File: src/rtl/mem_bus_arbiter_pkg.sv
// Shared types and constants for the CPU memory bus arbiter and its OAM DMA sequencer.
package mem_bus_arbiter_pkg;

    localparam int unsigned REG_WIDTH  = 8;
    localparam int unsigned ADDR_WIDTH = 16;
    localparam int unsigned IDX_WIDTH  = ADDR_WIDTH - REG_WIDTH;

    localparam logic [ADDR_WIDTH-1:0] DMA_TRIGGER_ADDR = 16'h4014;
    localparam logic [ADDR_WIDTH-1:0] DMA_DEST_ADDR    = 16'h2004;

    typedef enum logic [2:0] {
        ARB_IDLE      = 3'd0,
        ARB_DMA_HALT  = 3'd1,
        ARB_DMA_ALIGN = 3'd2,
        ARB_DMA_READ  = 3'd3,
        ARB_DMA_WRITE = 3'd4
    } arb_state_e;

    typedef enum logic {
        REQ_FETCH = 1'b0,
        REQ_EXEC  = 1'b1
    } req_id_e;

    // Bus action the DMA wants placed on the bus next cycle; drive=0 keeps the address lines.
    typedef struct packed {
        logic                  drive;
        logic                  we;
        logic [ADDR_WIDTH-1:0] addr;
        logic [REG_WIDTH-1:0]  wdata;
    } dma_bus_t;

endpackage

File: src/rtl/mem_bus_arbiter_oam_dma_sequencer.sv
// Sprite DMA sequencer: halt, optional alignment cycle, then 256 read/write pairs.
module mem_bus_arbiter_oam_dma_sequencer
    import mem_bus_arbiter_pkg::*;
#(
    parameter logic [ADDR_WIDTH-1:0] DEST_ADDR = DMA_DEST_ADDR
) (
    input  logic                 phi1,
    input  logic                 reset_n,
    input  logic                 start,
    input  logic [REG_WIDTH-1:0] start_page,
    input  logic                 parity,
    input  logic [REG_WIDTH-1:0] mem_rdata,
    output logic                 busy_c,
    output dma_bus_t             bus_c
);

    arb_state_e           state_q, state_d;
    logic [REG_WIDTH-1:0] page_q, page_d;
    logic [IDX_WIDTH-1:0] idx_q, idx_d;

    // State, page and index registers; reset abandons any copy in flight.
    always_ff @(posedge phi1 or negedge reset_n) begin
        if (!reset_n) begin
            state_q <= ARB_IDLE;
            page_q  <= '0;
            idx_q   <= '0;
        end else begin
            state_q <= state_d;
            page_q  <= page_d;
            idx_q   <= idx_d;
        end
    end

    // Next-state sequencing of the copy.
    always_comb begin
        state_d = state_q;
        page_d  = page_q;
        idx_d   = idx_q;
        case (state_q)
            ARB_IDLE: begin
                if (start) begin
                    page_d  = start_page;
                    idx_d   = '0;
                    state_d = ARB_DMA_HALT;
                end
            end
            ARB_DMA_HALT:  state_d = parity ? ARB_DMA_ALIGN : ARB_DMA_READ;
            ARB_DMA_ALIGN: state_d = ARB_DMA_READ;
            ARB_DMA_READ:  state_d = ARB_DMA_WRITE;
            ARB_DMA_WRITE: begin
                idx_d   = IDX_WIDTH'(idx_q + 1'b1);
                state_d = (idx_q == {IDX_WIDTH{1'b1}}) ? ARB_IDLE : ARB_DMA_READ;
            end
            default: state_d = ARB_IDLE;
        endcase
    end

    assign busy_c = (state_q != ARB_IDLE);

    // Bus-request view; the write cycle forwards the byte read in the preceding cycle.
    always_comb begin
        bus_c = '0;
        case (state_q)
            ARB_DMA_READ: begin
                bus_c.drive = 1'b1;
                bus_c.addr  = {page_q, idx_q};
            end
            ARB_DMA_WRITE: begin
                bus_c.drive = 1'b1;
                bus_c.we    = 1'b1;
                bus_c.addr  = DEST_ADDR;
                bus_c.wdata = mem_rdata;
            end
            default: bus_c = '0;
        endcase
    end

endmodule

File: src/rtl/mem_bus_arbiter.sv
// CPU memory bus arbiter: round-robin between fetch and execute, with sprite DMA takeover.
module mem_bus_arbiter
    import mem_bus_arbiter_pkg::*;
#(
    parameter logic [ADDR_WIDTH-1:0] TRIGGER_ADDR = DMA_TRIGGER_ADDR,
    parameter logic [ADDR_WIDTH-1:0] DEST_ADDR    = DMA_DEST_ADDR
) (
    input  logic                  phi1,
    input  logic                  reset_n,
    input  logic                  fetch_req,
    input  logic [ADDR_WIDTH-1:0] fetch_addr,
    output logic                  fetch_grant,
    input  logic                  exec_req,
    input  logic                  exec_we,
    input  logic [ADDR_WIDTH-1:0] exec_addr,
    input  logic [REG_WIDTH-1:0]  exec_wdata,
    output logic                  exec_grant,
    output logic [ADDR_WIDTH-1:0] mem_addr,
    output logic [REG_WIDTH-1:0]  mem_wdata,
    output logic                  mem_we,
    input  logic [REG_WIDTH-1:0]  mem_rdata,
    output logic                  cpu_halt,
    output logic                  dma_active
);

    logic     parity_q;
    req_id_e  last_grant_q;
    logic     dma_busy_c;
    dma_bus_t dma_bus_c;
    logic     grant_fetch_c;
    logic     grant_exec_c;
    logic     dma_start_c;

    mem_bus_arbiter_oam_dma_sequencer #(
        .DEST_ADDR (DEST_ADDR)
    ) u_dma (
        .phi1       (phi1),
        .reset_n    (reset_n),
        .start      (dma_start_c),
        .start_page (exec_wdata),
        .parity     (parity_q),
        .mem_rdata  (mem_rdata),
        .busy_c     (dma_busy_c),
        .bus_c      (dma_bus_c)
    );

    // Round-robin pick; nothing is granted while the DMA owns the bus.
    always_comb begin
        grant_fetch_c = 1'b0;
        grant_exec_c  = 1'b0;
        if (!dma_busy_c) begin
            if (fetch_req && exec_req) begin
                if (last_grant_q == REQ_FETCH) grant_exec_c  = 1'b1;
                else                           grant_fetch_c = 1'b1;
            end else if (fetch_req) begin
                grant_fetch_c = 1'b1;
            end else if (exec_req) begin
                grant_exec_c = 1'b1;
            end
        end
    end

    assign dma_start_c = grant_exec_c && exec_we && (exec_addr == TRIGGER_ADDR);

    // Output registers, parity and round-robin history.
    always_ff @(posedge phi1 or negedge reset_n) begin
        if (!reset_n) begin
            parity_q     <= 1'b0;
            last_grant_q <= REQ_FETCH;
            fetch_grant  <= 1'b0;
            exec_grant   <= 1'b0;
            mem_addr     <= '0;
            mem_wdata    <= '0;
            mem_we       <= 1'b0;
            cpu_halt     <= 1'b0;
            dma_active   <= 1'b0;
        end else begin
            parity_q    <= ~parity_q;
            fetch_grant <= grant_fetch_c;
            exec_grant  <= grant_exec_c;
            cpu_halt    <= dma_busy_c;
            dma_active  <= dma_busy_c;
            if (dma_busy_c) begin
                mem_we <= dma_bus_c.we;
                if (dma_bus_c.drive) mem_addr  <= dma_bus_c.addr;
                if (dma_bus_c.we)    mem_wdata <= dma_bus_c.wdata;
            end else if (grant_exec_c) begin
                mem_addr     <= exec_addr;
                mem_we       <= exec_we;
                last_grant_q <= REQ_EXEC;
                if (exec_we) mem_wdata <= exec_wdata;
            end else if (grant_fetch_c) begin
                mem_addr     <= fetch_addr;
                mem_we       <= 1'b0;
                last_grant_q <= REQ_FETCH;
            end else begin
                mem_we <= 1'b0;
            end
        end
    end

endmodule
File: config.mk
export PLATFORM = ihp-sg13g2
export DESIGN_NAME = mem_bus_arbiter
export DESIGN_NICKNAME = d
export VERILOG_FILES = /design/src/rtl/mem_bus_arbiter_pkg.sv /design/src/rtl/mem_bus_arbiter_oam_dma_sequencer.sv /design/src/rtl/mem_bus_arbiter.sv
export SDC_FILE = /design/constraint.sdc
export NUM_CORES = 1
export LEC_CHECK = 0
export BUFFER_PORTS_ARGS = -buffer_cell sg13g2_buf_2
export CORE_MARGIN = 30
export CORE_UTILIZATION = 53
export DETAILED_ROUTE_END_ITERATION = 10
export HOLD_SLACK_MARGIN = 0.08
export PLACE_DENSITY = 0.88
export SLEW_MARGIN = 15
export SYNTH_ARGS = -nofsm -noshare
export SYNTH_HDL_FRONTEND = slang
export SYNTH_SLANG_ARGS = --single-unit
File: constraint.sdc
create_clock -name phi1 -period 1.6 [get_ports phi1]
set_input_delay 0.4 -clock phi1 [delete_from_list [all_inputs] [get_ports phi1]]
set_output_delay 0.4 -clock phi1 [all_outputs]
set_load 0.02 [all_outputs]
==> impl_metrics.toml, run 1 <==
[global_routing]
antenna_found_initial = 0
grt_pass1_wl_mm = 16.9
grt_max_degree = 9
overflow = 0
track_usage_pct = 6.40
grt_pass1_vias = 2479

[setup_path]
path_depth = 7
cp_num_buf_inv = 3
crit_type = "flip-flop to flip-flop"
max_stage_delay_ps = 210
reg2reg_from = "u_dma.state_q[2]$_DFFE_PN0P_"
crit_path_end = "mem_addr[0]$_DFFE_PN0P_"
crit_path_frequent_cell = "buf_1"
arrival_ps = 1350
path_cells = "buf_1, or3_1, a22oi_1, buf_1, buf_1, a21oi_1, a22oi_1"
setup.worst_path.start = "u_dma.state_q[2]$_DFFE_PN0P_"
r2r_cells = 7
r2r_slack_ps = 340
cpMaxStageDelayCell = "dfrbpq_1"
r2r-end = "mem_addr[0]$_DFFE_PN0P_"
cp_max_fo = 6
worstSetupStartpointType = "flip-flop"
path_delay_family = "buffers and inverters"
crit_path_end_kind = "flip-flop"
required_ps = 1690

[finish]
fin_area_sq_um = 5680
drive_gt1_share_pct = 23.8
post-route-util_pct = 66.9
fillCellCount = 437
diodes = 0
layout_commonest_cell = "buf_2"
most-common-layout-cells = "85 x buf_2, 54 x inv_1, 49 x dfrbpq_1"
area_delta_synth_final_pct = 20.5
nets = 452

[timing]
fin_tns_setup_ps = 0
layout_min_cycle_time_ps = 1260
clock.fmax_ghz = 0.795
setup_slack_ps = 341
finalSetupViolations = 0
fin_crit_sh_pct = 78.7
slew_violations = 0
drv_fanout = 0
clock_skew_ps = 7.81
rsz0062_at_grt = "false"
max_slew_margin_pct = 85.2
hold_viol_final = 0
tightest_slew_ps = 372

[yosys]
synth_fp_nets = 349
syn_area_sq_um = 4710
synth_cell_types = 29
ys_seq_elements = 49
yosys-top-cells-area = "dfrbpq_1 51%, a21oi_1 6.9%, o21ai_1 6.4%"
ys_seq_area_share_pct = 50.9
avgSynthCellArea_sq_um = 15.9
syn_inst = 296
yosys_warnings = 1
yosysTopAreaCell = "dfrbpq_1"
yosysTopAreaCellShare_pct = 50.9

[floorplanning]
initial_core_util_pct = 55.5
die_y_um = 154
coreArea_sq_um = 8490
nWellTaps = 0
rows = 24
ioPinCount = 82
die_width_um = 154
die_area_sq_um = 23800

[pwr]
pwr-share-clk_pct = 11.0
seqPwrFrac_pct = 54.3
vdd_drop_max_uv = 10300
switching_share_pct = 31.7
p_int_uw = 3080
power_density_nw_per_um2 = 793
p_comb_share_pct = 34.7
p_leak_uw = 0.206
switchingPower_uw = 1430

[worst_hold_path]
min_path_type = "flip-flop to flip-flop"

[cts]
cts_resized = 0
clockRootBuffer = "buf_4"
cts_hold_buf = 0
cts_setup_buffers = 0
cts_tree = "done"
clk_latency_ps = 240
clkTransAtPathRegs_ps = 50
clock_path_buffers = 2
cts.htree.levels = 3
cts.sinks = 49
numCtsBuffers = 9

[route]
ant_nets = 0
dr_wl_metal4_um = 281
vias = 2420
first_pass_iters = 4
drtIter0Drc = 222
drt-total-wl_mm = 11.2
drc = 0
wl_metal2_mm = 6.30
avgViaCountPerCell = 5.99
wl_metal3_mm = 4.57
avgRoutedWirePerCell_um = 27.6

[placement]
gp_congestion = 0.541
place_area_sq_um = 5510
portBuffers = 81
dp_hpwl_mm = 9.32
post-place-ws_ps = 166

[job]
maxCapViolations = 0

[run_status]
status = "finished, final reports clean"
==> worst min-delay path by stage <==
stage,to,slack [ps],cells after the start,start
finish,parity_q$_DFF_PN0_,260,1,parity_q$_DFF_PN0_
global route,parity_q$_DFF_PN0_,280,1,parity_q$_DFF_PN0_
CTS,parity_q$_DFF_PN0_,260,1,parity_q$_DFF_PN0_
detailed placement,parity_q$_DFF_PN0_,250,1,parity_q$_DFF_PN0_
global placement,parity_q$_DFF_PN0_,240,1,parity_q$_DFF_PN0_
floorplan,parity_q$_DFF_PN0_,230,1,parity_q$_DFF_PN0_
==> cells in the mapped netlist <==
| master | number |
|---|---|
| a21o_1 | 2 |
| a21oi_1 | 36 |
| a221oi_1 | 2 |
| a22oi_1 | 27 |
| and2_1 | 3 |
| and3_1 | 17 |
| and4_1 | 4 |
| buf_1 | 19 |
| buf_2 | 5 |
| buf_8 | 1 |
| dfrbpq_1 | 49 |
| inv_1 | 47 |
| mux2_1 | 11 |
| nand2_1 | 14 |
| nand2b_1 | 2 |
| nand3_1 | 3 |
| nand3b_1 | 2 |
| nand4_1 | 2 |
| nor2_1 | 2 |
| nor2_2 | 1 |
| nor2b_1 | 1 |
| nor3_1 | 3 |
| nor3_2 | 1 |
| nor4_1 | 4 |
| o21ai_1 | 33 |
| or2_1 | 2 |
| or3_1 | 1 |
| xnor2_1 | 1 |
| xor2_1 | 1 |
==> routing by layer <==
| metal | vias to the layer above | global-route usage [%] | part of all wire [%] |
|---|---|---|---|
| Metal1 | 1270 | - | - |
| Metal2 | 1098 | 17.1 | 56 |
| Metal3 | 52 | 9.44 | 41 |
| Metal4 | 0 | 0 | 2.5 |
| Metal5 | - | 0 | 0 |
==> final cells by class <==
type / instances / area [sq um] / share of cell area [%]
clock buffer: 9 / 131 / 2.30
clock inverter: 7 / 38.1 / 0.671
inverter: 47 / 256 / 4.50
multi-input combinational: 175 / 1850 / 32.6
sequential: 49 / 2400 / 42.3
timing repair buffer: 117 / 1000 / 17.7
==> flip-flops by register name, indices dropped and copies added (netlist names) <==
signal and cells:
u_dma.state_q 3, fetch_grant 1, dma_active 1, mem_wdata 8, u_dma.page_q 8, u_dma.idx_q 8, parity_q 1, last_grant_q 1
exec_grant 1, mem_we 1, mem_addr 16
==> logic make-up (layout without fill, tap and decap cells) <==
logic type	count (synthesis)	after routing	share of synthesized area, %
flops	49	49	50.9
simple gates	62	62	13.7
compound gates	100	100	20.7
xor+xnor	2	2	0.616
mux	11	11	4.23
buf+inv	72	180	9.82
==> through the flow <==
step                      cells  power [uW]  hold WS, ps
after global placement      388        3960          239
after CTS                   404        4530          260
after detailed placement    388        4030          246
final                       404        4500          262
after floorplan             296        3410          226
after global routing        404        4750          276
==> power by group through the flow <==
stage | combinational [uW] | clock, uW | sequential (uW)
final | 1560 | 496 | 2450
after global routing | 1730 | 547 | 2470
after CTS | 1580 | 504 | 2450
after detailed placement | 1570 | 0 | 2460
after global placement | 1520 | 0 | 2450
after floorplan | 808 | 0 | 2600
No activity file was read; power rests on OpenSTA's default activity.
==> run 2, diff against run 1 <==
CORE_UTILIZATION = 48   (was 53)
PLACE_DENSITY = 0.84   (was 0.88)
clock period = 1.1 ns   (was 1.6 ns; I/O delays follow)
==> run 2 against run 1 <==
  * Critical path depth fell by 1
  * Sequential power rose by 43%
  * Fmax rose by 19%
  * Non-clock buffer count rose by 31
  * Register-to-register slack got worse by 300 ps
  * Setup slack got worse by 300 ps
  * Critical path type unchanged
  * Critical endpoint is now mem_addr[4]$_DFFE_PN0P_
  * Largest cell class unchanged
  * Largest power group unchanged
  * Highest routed layer unchanged
==> impl_metrics.toml, run 2 (synthesized netlist as in run 1, its figures left out) <==
[run_status]
status = "finished, final reports clean"

[setup_path]
path_delay_family = "buffers and inverters"
r2r_cells = 6
cp_max_fo = 8
crit_type = "flip-flop to flip-flop"
r2r_slack_ps = 40
r2r-end = "mem_addr[4]$_DFFE_PN0P_"
reg2reg_from = "last_grant_q$_DFFE_PN0P_"
arrival_ps = 1160
cpMaxStageDelayCell = "dfrbpq_1"
cp_num_buf_inv = 2
crit_path_frequent_cell = "buf_1"
max_stage_delay_ps = 200
worstSetupStartpointType = "flip-flop"
crit_path_end_kind = "flip-flop"
setup.worst_path.start = "last_grant_q$_DFFE_PN0P_"
required_ps = 1200
path_cells = "nand2_2, buf_1, buf_1, and3_1, o21ai_1, a22oi_1"

[cts]
clk_latency_ps = 240
cts.sinks = 49
cts.htree.levels = 3
clkTransAtPathRegs_ps = 50
clockRootBuffer = "buf_4"
clock_path_buffers = 2
cts_tree = "done"
cts_hold_buf = 0
numCtsBuffers = 9

[finish]
post-route-util_pct = 62.9
diodes = 0
area_delta_synth_final_pct = 29.0
most-common-layout-cells = "90 x buf_2, 54 x inv_1, 48 x dfrbpq_1, 48 x buf_1, 36 x a21oi_1"
nets = 483
top_register = "mem_addr"
drive_gt1_share_pct = 26.2
fillCellCount = 515
largest_reg_flops = 16
layout_commonest_cell = "buf_2"

[global_routing]
grt_pass1_wl_mm = 17.5
track_usage_pct = 6.13
grt_pass1_vias = 2541
overflow = 0
grt_max_degree = 9
antenna_found_initial = 0

[timing]
hold_ws_ps = 229
finalSetupViolations = 0
clock_skew_ps = 5.62
setup_slack_ps = 40.2
hold_viol_final = 0
tightest_slew_ps = 213
rsz0062_at_grt = "true"
drv_fanout = 0
fin_crit_sh_pct = 96.3
slew_violations = 0
layout_min_cycle_time_ps = 1060
max_slew_margin_pct = 91.5
clock.fmax_ghz = 0.944

[floorplanning]
nWellTaps = 0
rows = 26
die_y_um = 159
die_width_um = 159
ioPinCount = 82
coreArea_sq_um = 9670
die_area_sq_um = 25300
initial_core_util_pct = 48.7

[placement]
portBuffers = 81
gp_congestion = 0.544
post-place-ws_ps = -94.8
dp_hpwl_mm = 9.58

[route]
drc = 0
first_pass_iters = 4
ant_nets = 0
avgRoutedWirePerCell_um = 26.9
wl_metal3_mm = 4.69
drt-total-wl_mm = 11.7
drtIter0Drc = 144
wl_metal2_mm = 6.65
dr_wl_metal4_um = 346
vias = 2591
avgViaCountPerCell = 5.96

[pwr]
p_leak_uw = 0.262
power_density_nw_per_um2 = 1130
seqPwrFrac_pct = 51.1
vdd_drop_max_uv = 20300
p_comb_share_pct = 38.4
switchingPower_uw = 2140
switching_share_pct = 31.2
p_int_uw = 4710
pwr-share-clk_pct = 10.4

[worst_hold_path]
hold-path-cell-count = 3
min_path_type = "input port to flip-flop"
min_to = "mem_wdata[0]$_DFFE_PN0P_"
min-delay-start = "mem_rdata[0]"

[job]
maxCapViolations = 0
-- run 2: changes by cell type in the layout (fill, tap and decap cells not counted), sizes merged --
cell  before  now
buf      126  157
-- run 2: stage by stage --
step,setup TNS (ps),instance area (sq um),std cells,power [uW]
floorplan,-44.3,4770,296,4990
global placement,-851,5870,417,6000
detailed placement,-1610,5870,417,6110
CTS,0,6040,433,6830
global route,-98.8,6080,435,7210
finish,0,6080,435,6850
-- run 2: tightest hold or removal path, delay by kind of cell --
kind / cells / cell delay [ps]
AOI/OAI and AO/OA: 2 / 110
buffers and inverters: 1 / 60
-- run 2: final cells by class --
cell class	instances	area (sq um)	area share, %
multi-input cells	175	1860	30.6
flip-flops and latches	49	2400	39.5
repair buffers	148	1400	22.9
clock buffers	9	131	2.15
clock inverters	7	38.1	0.627
inverters	47	256	4.21
-- run 2: what timing repair did --
action / in CTS / in global routing
gates cloned: 0 / 0
resized for setup: 2 / 5
setup buffers: 0 / 2
endpoints found under the setup margin: 5 / 28
pin swaps: 1 / 4
-- run 2: worst max path at each step --
stage                                             end  slack, ps  depth (start not counted)
after floorplan           u_dma.page_q[6]$_DFFE_PN0P_        -20                          7
after global routing          mem_addr[4]$_DFFE_PN0P_        -30                          6
after CTS                 u_dma.page_q[4]$_DFFE_PN0P_         20                          5
after detailed placement      mem_addr[4]$_DFFE_PN0P_        -90                          7
final                         mem_addr[4]$_DFFE_PN0P_         40                          6
after global placement    u_dma.page_q[5]$_DFFE_PN0P_        -60                          6
-- run 2: power groups by stage --
stage,Clock [uW],Sequential [uW],Combinational (uW)
after floorplan,0,3780,1200
after global placement,0,3510,2490
after detailed placement,0,3530,2580
after CTS,730,3510,2600
after global routing,789,3540,2880
final,715,3500,2630
-- run 2: layer usage --
layer	up-vias	GRT usage, %	share of wire (%)
Metal1	1341	-	-
Metal2	1182	16.7	57
Metal3	68	8.75	40
Metal4	0	0	3.0
Metal5	-	0	0
==> run 3, diff against run 2 <==
CORE_UTILIZATION = 35   (was 48)
PLACE_DENSITY = 0.65   (was 0.84)
SYNTH_HIERARCHICAL = 1   (was not set)
==> run 3 against run 2 <==
  * The flow now finishes with violations (negative setup slack)
  * Routed wire length is 10% higher
  * Clock-buffer cell count unchanged
  * Final area increased by 12%
  * Combinational power decreased by 93%
  * Flip-flop and latch count is the same
  * Fmax down 30%
  * Synthesized cell count is 3.0% higher
  * Critical endpoint is now u_dma/idx_q[2]$_DFFE_PN0P_
==> impl_metrics.toml, run 3 <==
[cts]
cts_tree = "done"
clk_latency_ps = 230
clockRootBuffer = "buf_4"
cts.sinks = 49
cts.htree.levels = 3
numCtsBuffers = 9
clock_path_buffers = 2
clkTransAtPathRegs_ps = 50

[setup_path]
crit_type = "flip-flop to flip-flop"
arrival_ps = 1630
cp_max_fo = 4
max_stage_delay_ps = 200
crit_path_end_kind = "flip-flop"
required_ps = 1210
path_cells = "nor3_2, inv_2, nor4_2, nand4_1, nor4_2, and2_2, nor2_2, buf_2, nor3_2, xnor2_1, nor2_1"
worstSetupStartpointType = "flip-flop"
cpMaxStageDelayCell = "dfrbpq_2"

[yosys]
ys_seq_elements = 49
ys_seq_area_share_pct = 48.4
yosys-top-cells-area = "dfrbpq_1 48%, o21ai_1 8.4%, and2_1 7.5%"
ys.flop_type = "dfrbpq_1"
avgSynthCellArea_sq_um = 16.3
synth_fp_nets = 358
yosys_warnings = 4
synth_most_common_cell = "dfrbpq_1"
syn_inst = 305
synth_common_cells = "49 x dfrbpq_1, 46 x o21ai_1, 41 x and2_1"
yosysTopAreaCellShare_pct = 48.4
yosysTopAreaCell = "dfrbpq_1"
synth_cell_types = 31
syn_area_sq_um = 4960

[route]
drt-total-wl_mm = 12.9
drtIter0Drc = 172
wl_metal3_mm = 6.28
avgViaCountPerCell = 5.74
drc = 0
avgRoutedWirePerCell_um = 26.9
wl_metal2_mm = 6.05
vias = 2748
ant_nets = 0
first_pass_iters = 4
dr_wl_metal4_um = 570

[timing]
slew_violations = 0
finalSetupViolations = 33
hold_ws_ps = 236
setup_slack_ps = -424
drv_fanout = 0
fin_crit_sh_pct = 139
hold_viol_final = 0
fin_tns_setup_ps = -9570
max_slew_margin_pct = 90.4
clock.fmax_ghz = 0.656
clock_skew_ps = 8.22
tightest_slew_ps = 241
rsz0062_at_grt = "true"
layout_min_cycle_time_ps = 1520

[pwr]
p_leak_uw = 0.482
vdd_drop_max_uv = 7300
power_density_nw_per_um2 = 481

[job]
maxCapViolations = 0

[global_routing]
overflow = 0
grt_max_degree = 9
grt_pass1_wl_mm = 18.8
track_usage_pct = 5.28
grt_pass1_vias = 2861
antenna_found_initial = 0

[finish]
most-common-layout-cells = "98 x buf_2, 62 x buf_1, 47 x dfrbpq_1"
nets = 527
diodes = 0
top_register = "mem_addr"
area_delta_synth_final_pct = 37.6
largest_reg_flops = 16
post-route-util_pct = 49.1
layout_commonest_cell = "buf_2"
drive_gt1_share_pct = 35.9

[floorplanning]
die_width_um = 179
die_y_um = 179
die_area_sq_um = 32100
initial_core_util_pct = 35.7
nWellTaps = 0
coreArea_sq_um = 13900
rows = 31
ioPinCount = 82

[placement]
portBuffers = 81
dp_hpwl_mm = 10.6
gp_congestion = 0.549

[run_status]
violations = "negative setup slack"
status = "complete, but fails checks"

[worst_hold_path]
min_path_type = "input port to flip-flop"
-- run 3: cell types whose count changed after synthesis, moves of 15 or more --
| cell | previous run | this run |
|---|---|---|
| inv_1 | 47 | 7 |
| and2_1 | 3 | 41 |
| a21oi_1 | 36 | 15 |
| a22oi_1 | 27 | 9 |
| and3_1 | 17 | 2 |
-- run 3: routing by layer --
| metal | track usage [%] | share of wire (%) |
|---|---|---|
| Metal4 | 0.0845 | 4.4 |
| Metal3 | 9.34 | 49 |
| Metal5 | 0 | 0 |
| Metal2 | 11.9 | 47 |
-- run 3: logic make-up (layout without fill, tap and decap cells) --
group,Yosys count,in the layout,share of synthesized area (%)
muxes,8,8,2.93
DFF,49,49,48.4
xor gates and xnor gates,2,2,0.585
and+or+nand+nor,125,125,22.9
buffers and inverters,31,205,6.40
AOI/OAI and AO/OA,90,90,18.8
-- run 3: final timing paths --
| check | end | startpoint | cells past startpoint | slack, ps |
|---|---|---|---|---|
| min | u_dma/page_q[6]$_DFFE_PN0P_ | exec_wdata[6] | 2 | 240 |
| max | u_dma/idx_q[2]$_DFFE_PN0P_ | u_dma/state_q[0]$_DFFE_PN0P_ | 11 | -420 |
| max reg2reg | u_dma/idx_q[2]$_DFFE_PN0P_ | u_dma/state_q[0]$_DFFE_PN0P_ | 11 | -420 |
| min reg2reg | parity_q$_DFF_PN0_ | parity_q$_DFF_PN0_ | 1 | 250 |
| max in group asynchronous | mem_addr[3]$_DFFE_PN0P_ | reset_n | 2 | 480 |
| min in group asynchronous | last_grant_q$_DFFE_PN0P_ | reset_n | 1 | 300 |
-- run 3: what timing repair did --
item | CTS | global route
cloned | 0 | 0
endpoints found under the hold margin | 0 | 0
hold buffers | 0 | 0
resized for setup | 12 | 57
setup buffers | 17 | 6
pin swaps | 8 | 23
endpoints found under the setup margin | 44 | 44
-- run 3: final cells by class --
| class | count | area [sq um] |
|---|---|---|
| Fill cell | 831 | 7070 |
| Sequential cell | 49 | 2400 |
| Multi-Input combinational cell | 225 | 2390 |
| Timing Repair Buffer | 182 | 1820 |
| Clock buffer | 9 | 131 |
| Inverter | 7 | 45.4 |
| Clock inverter | 7 | 38.1 |
-- run 3: worst max-delay path: cells and delay by family, from the launching register on --
kind / cells / cell delay [ps]
buffers and inverters: 2 / 160
xor gates and xnor gates: 1 / 100
and+or+nand+nor: 8 / 930
DFF: 1 / 200
-- run 3: metrics by stage --
| step | cells | setup slack (ps) | total power (uW) | instance area, sq um |
|---|---|---|---|---|
| final | 479 | -424 | 3280 | 6830 |
| after global routing | 479 | -506 | 3380 | 6830 |
| after CTS | 473 | -390 | 3290 | 6490 |
| after detailed placement | 443 | -497 | 2590 | 6150 |
| after global placement | 443 | -411 | 2590 | 6150 |
| after floorplan | 305 | -340 | 2450 | 5000 |
-- run 3: power by group --
group / internal [uW] / switching (uW)
combinational: 97.0 / 98.2
clock: 321 / 402
sequential: 2360 / 7.21
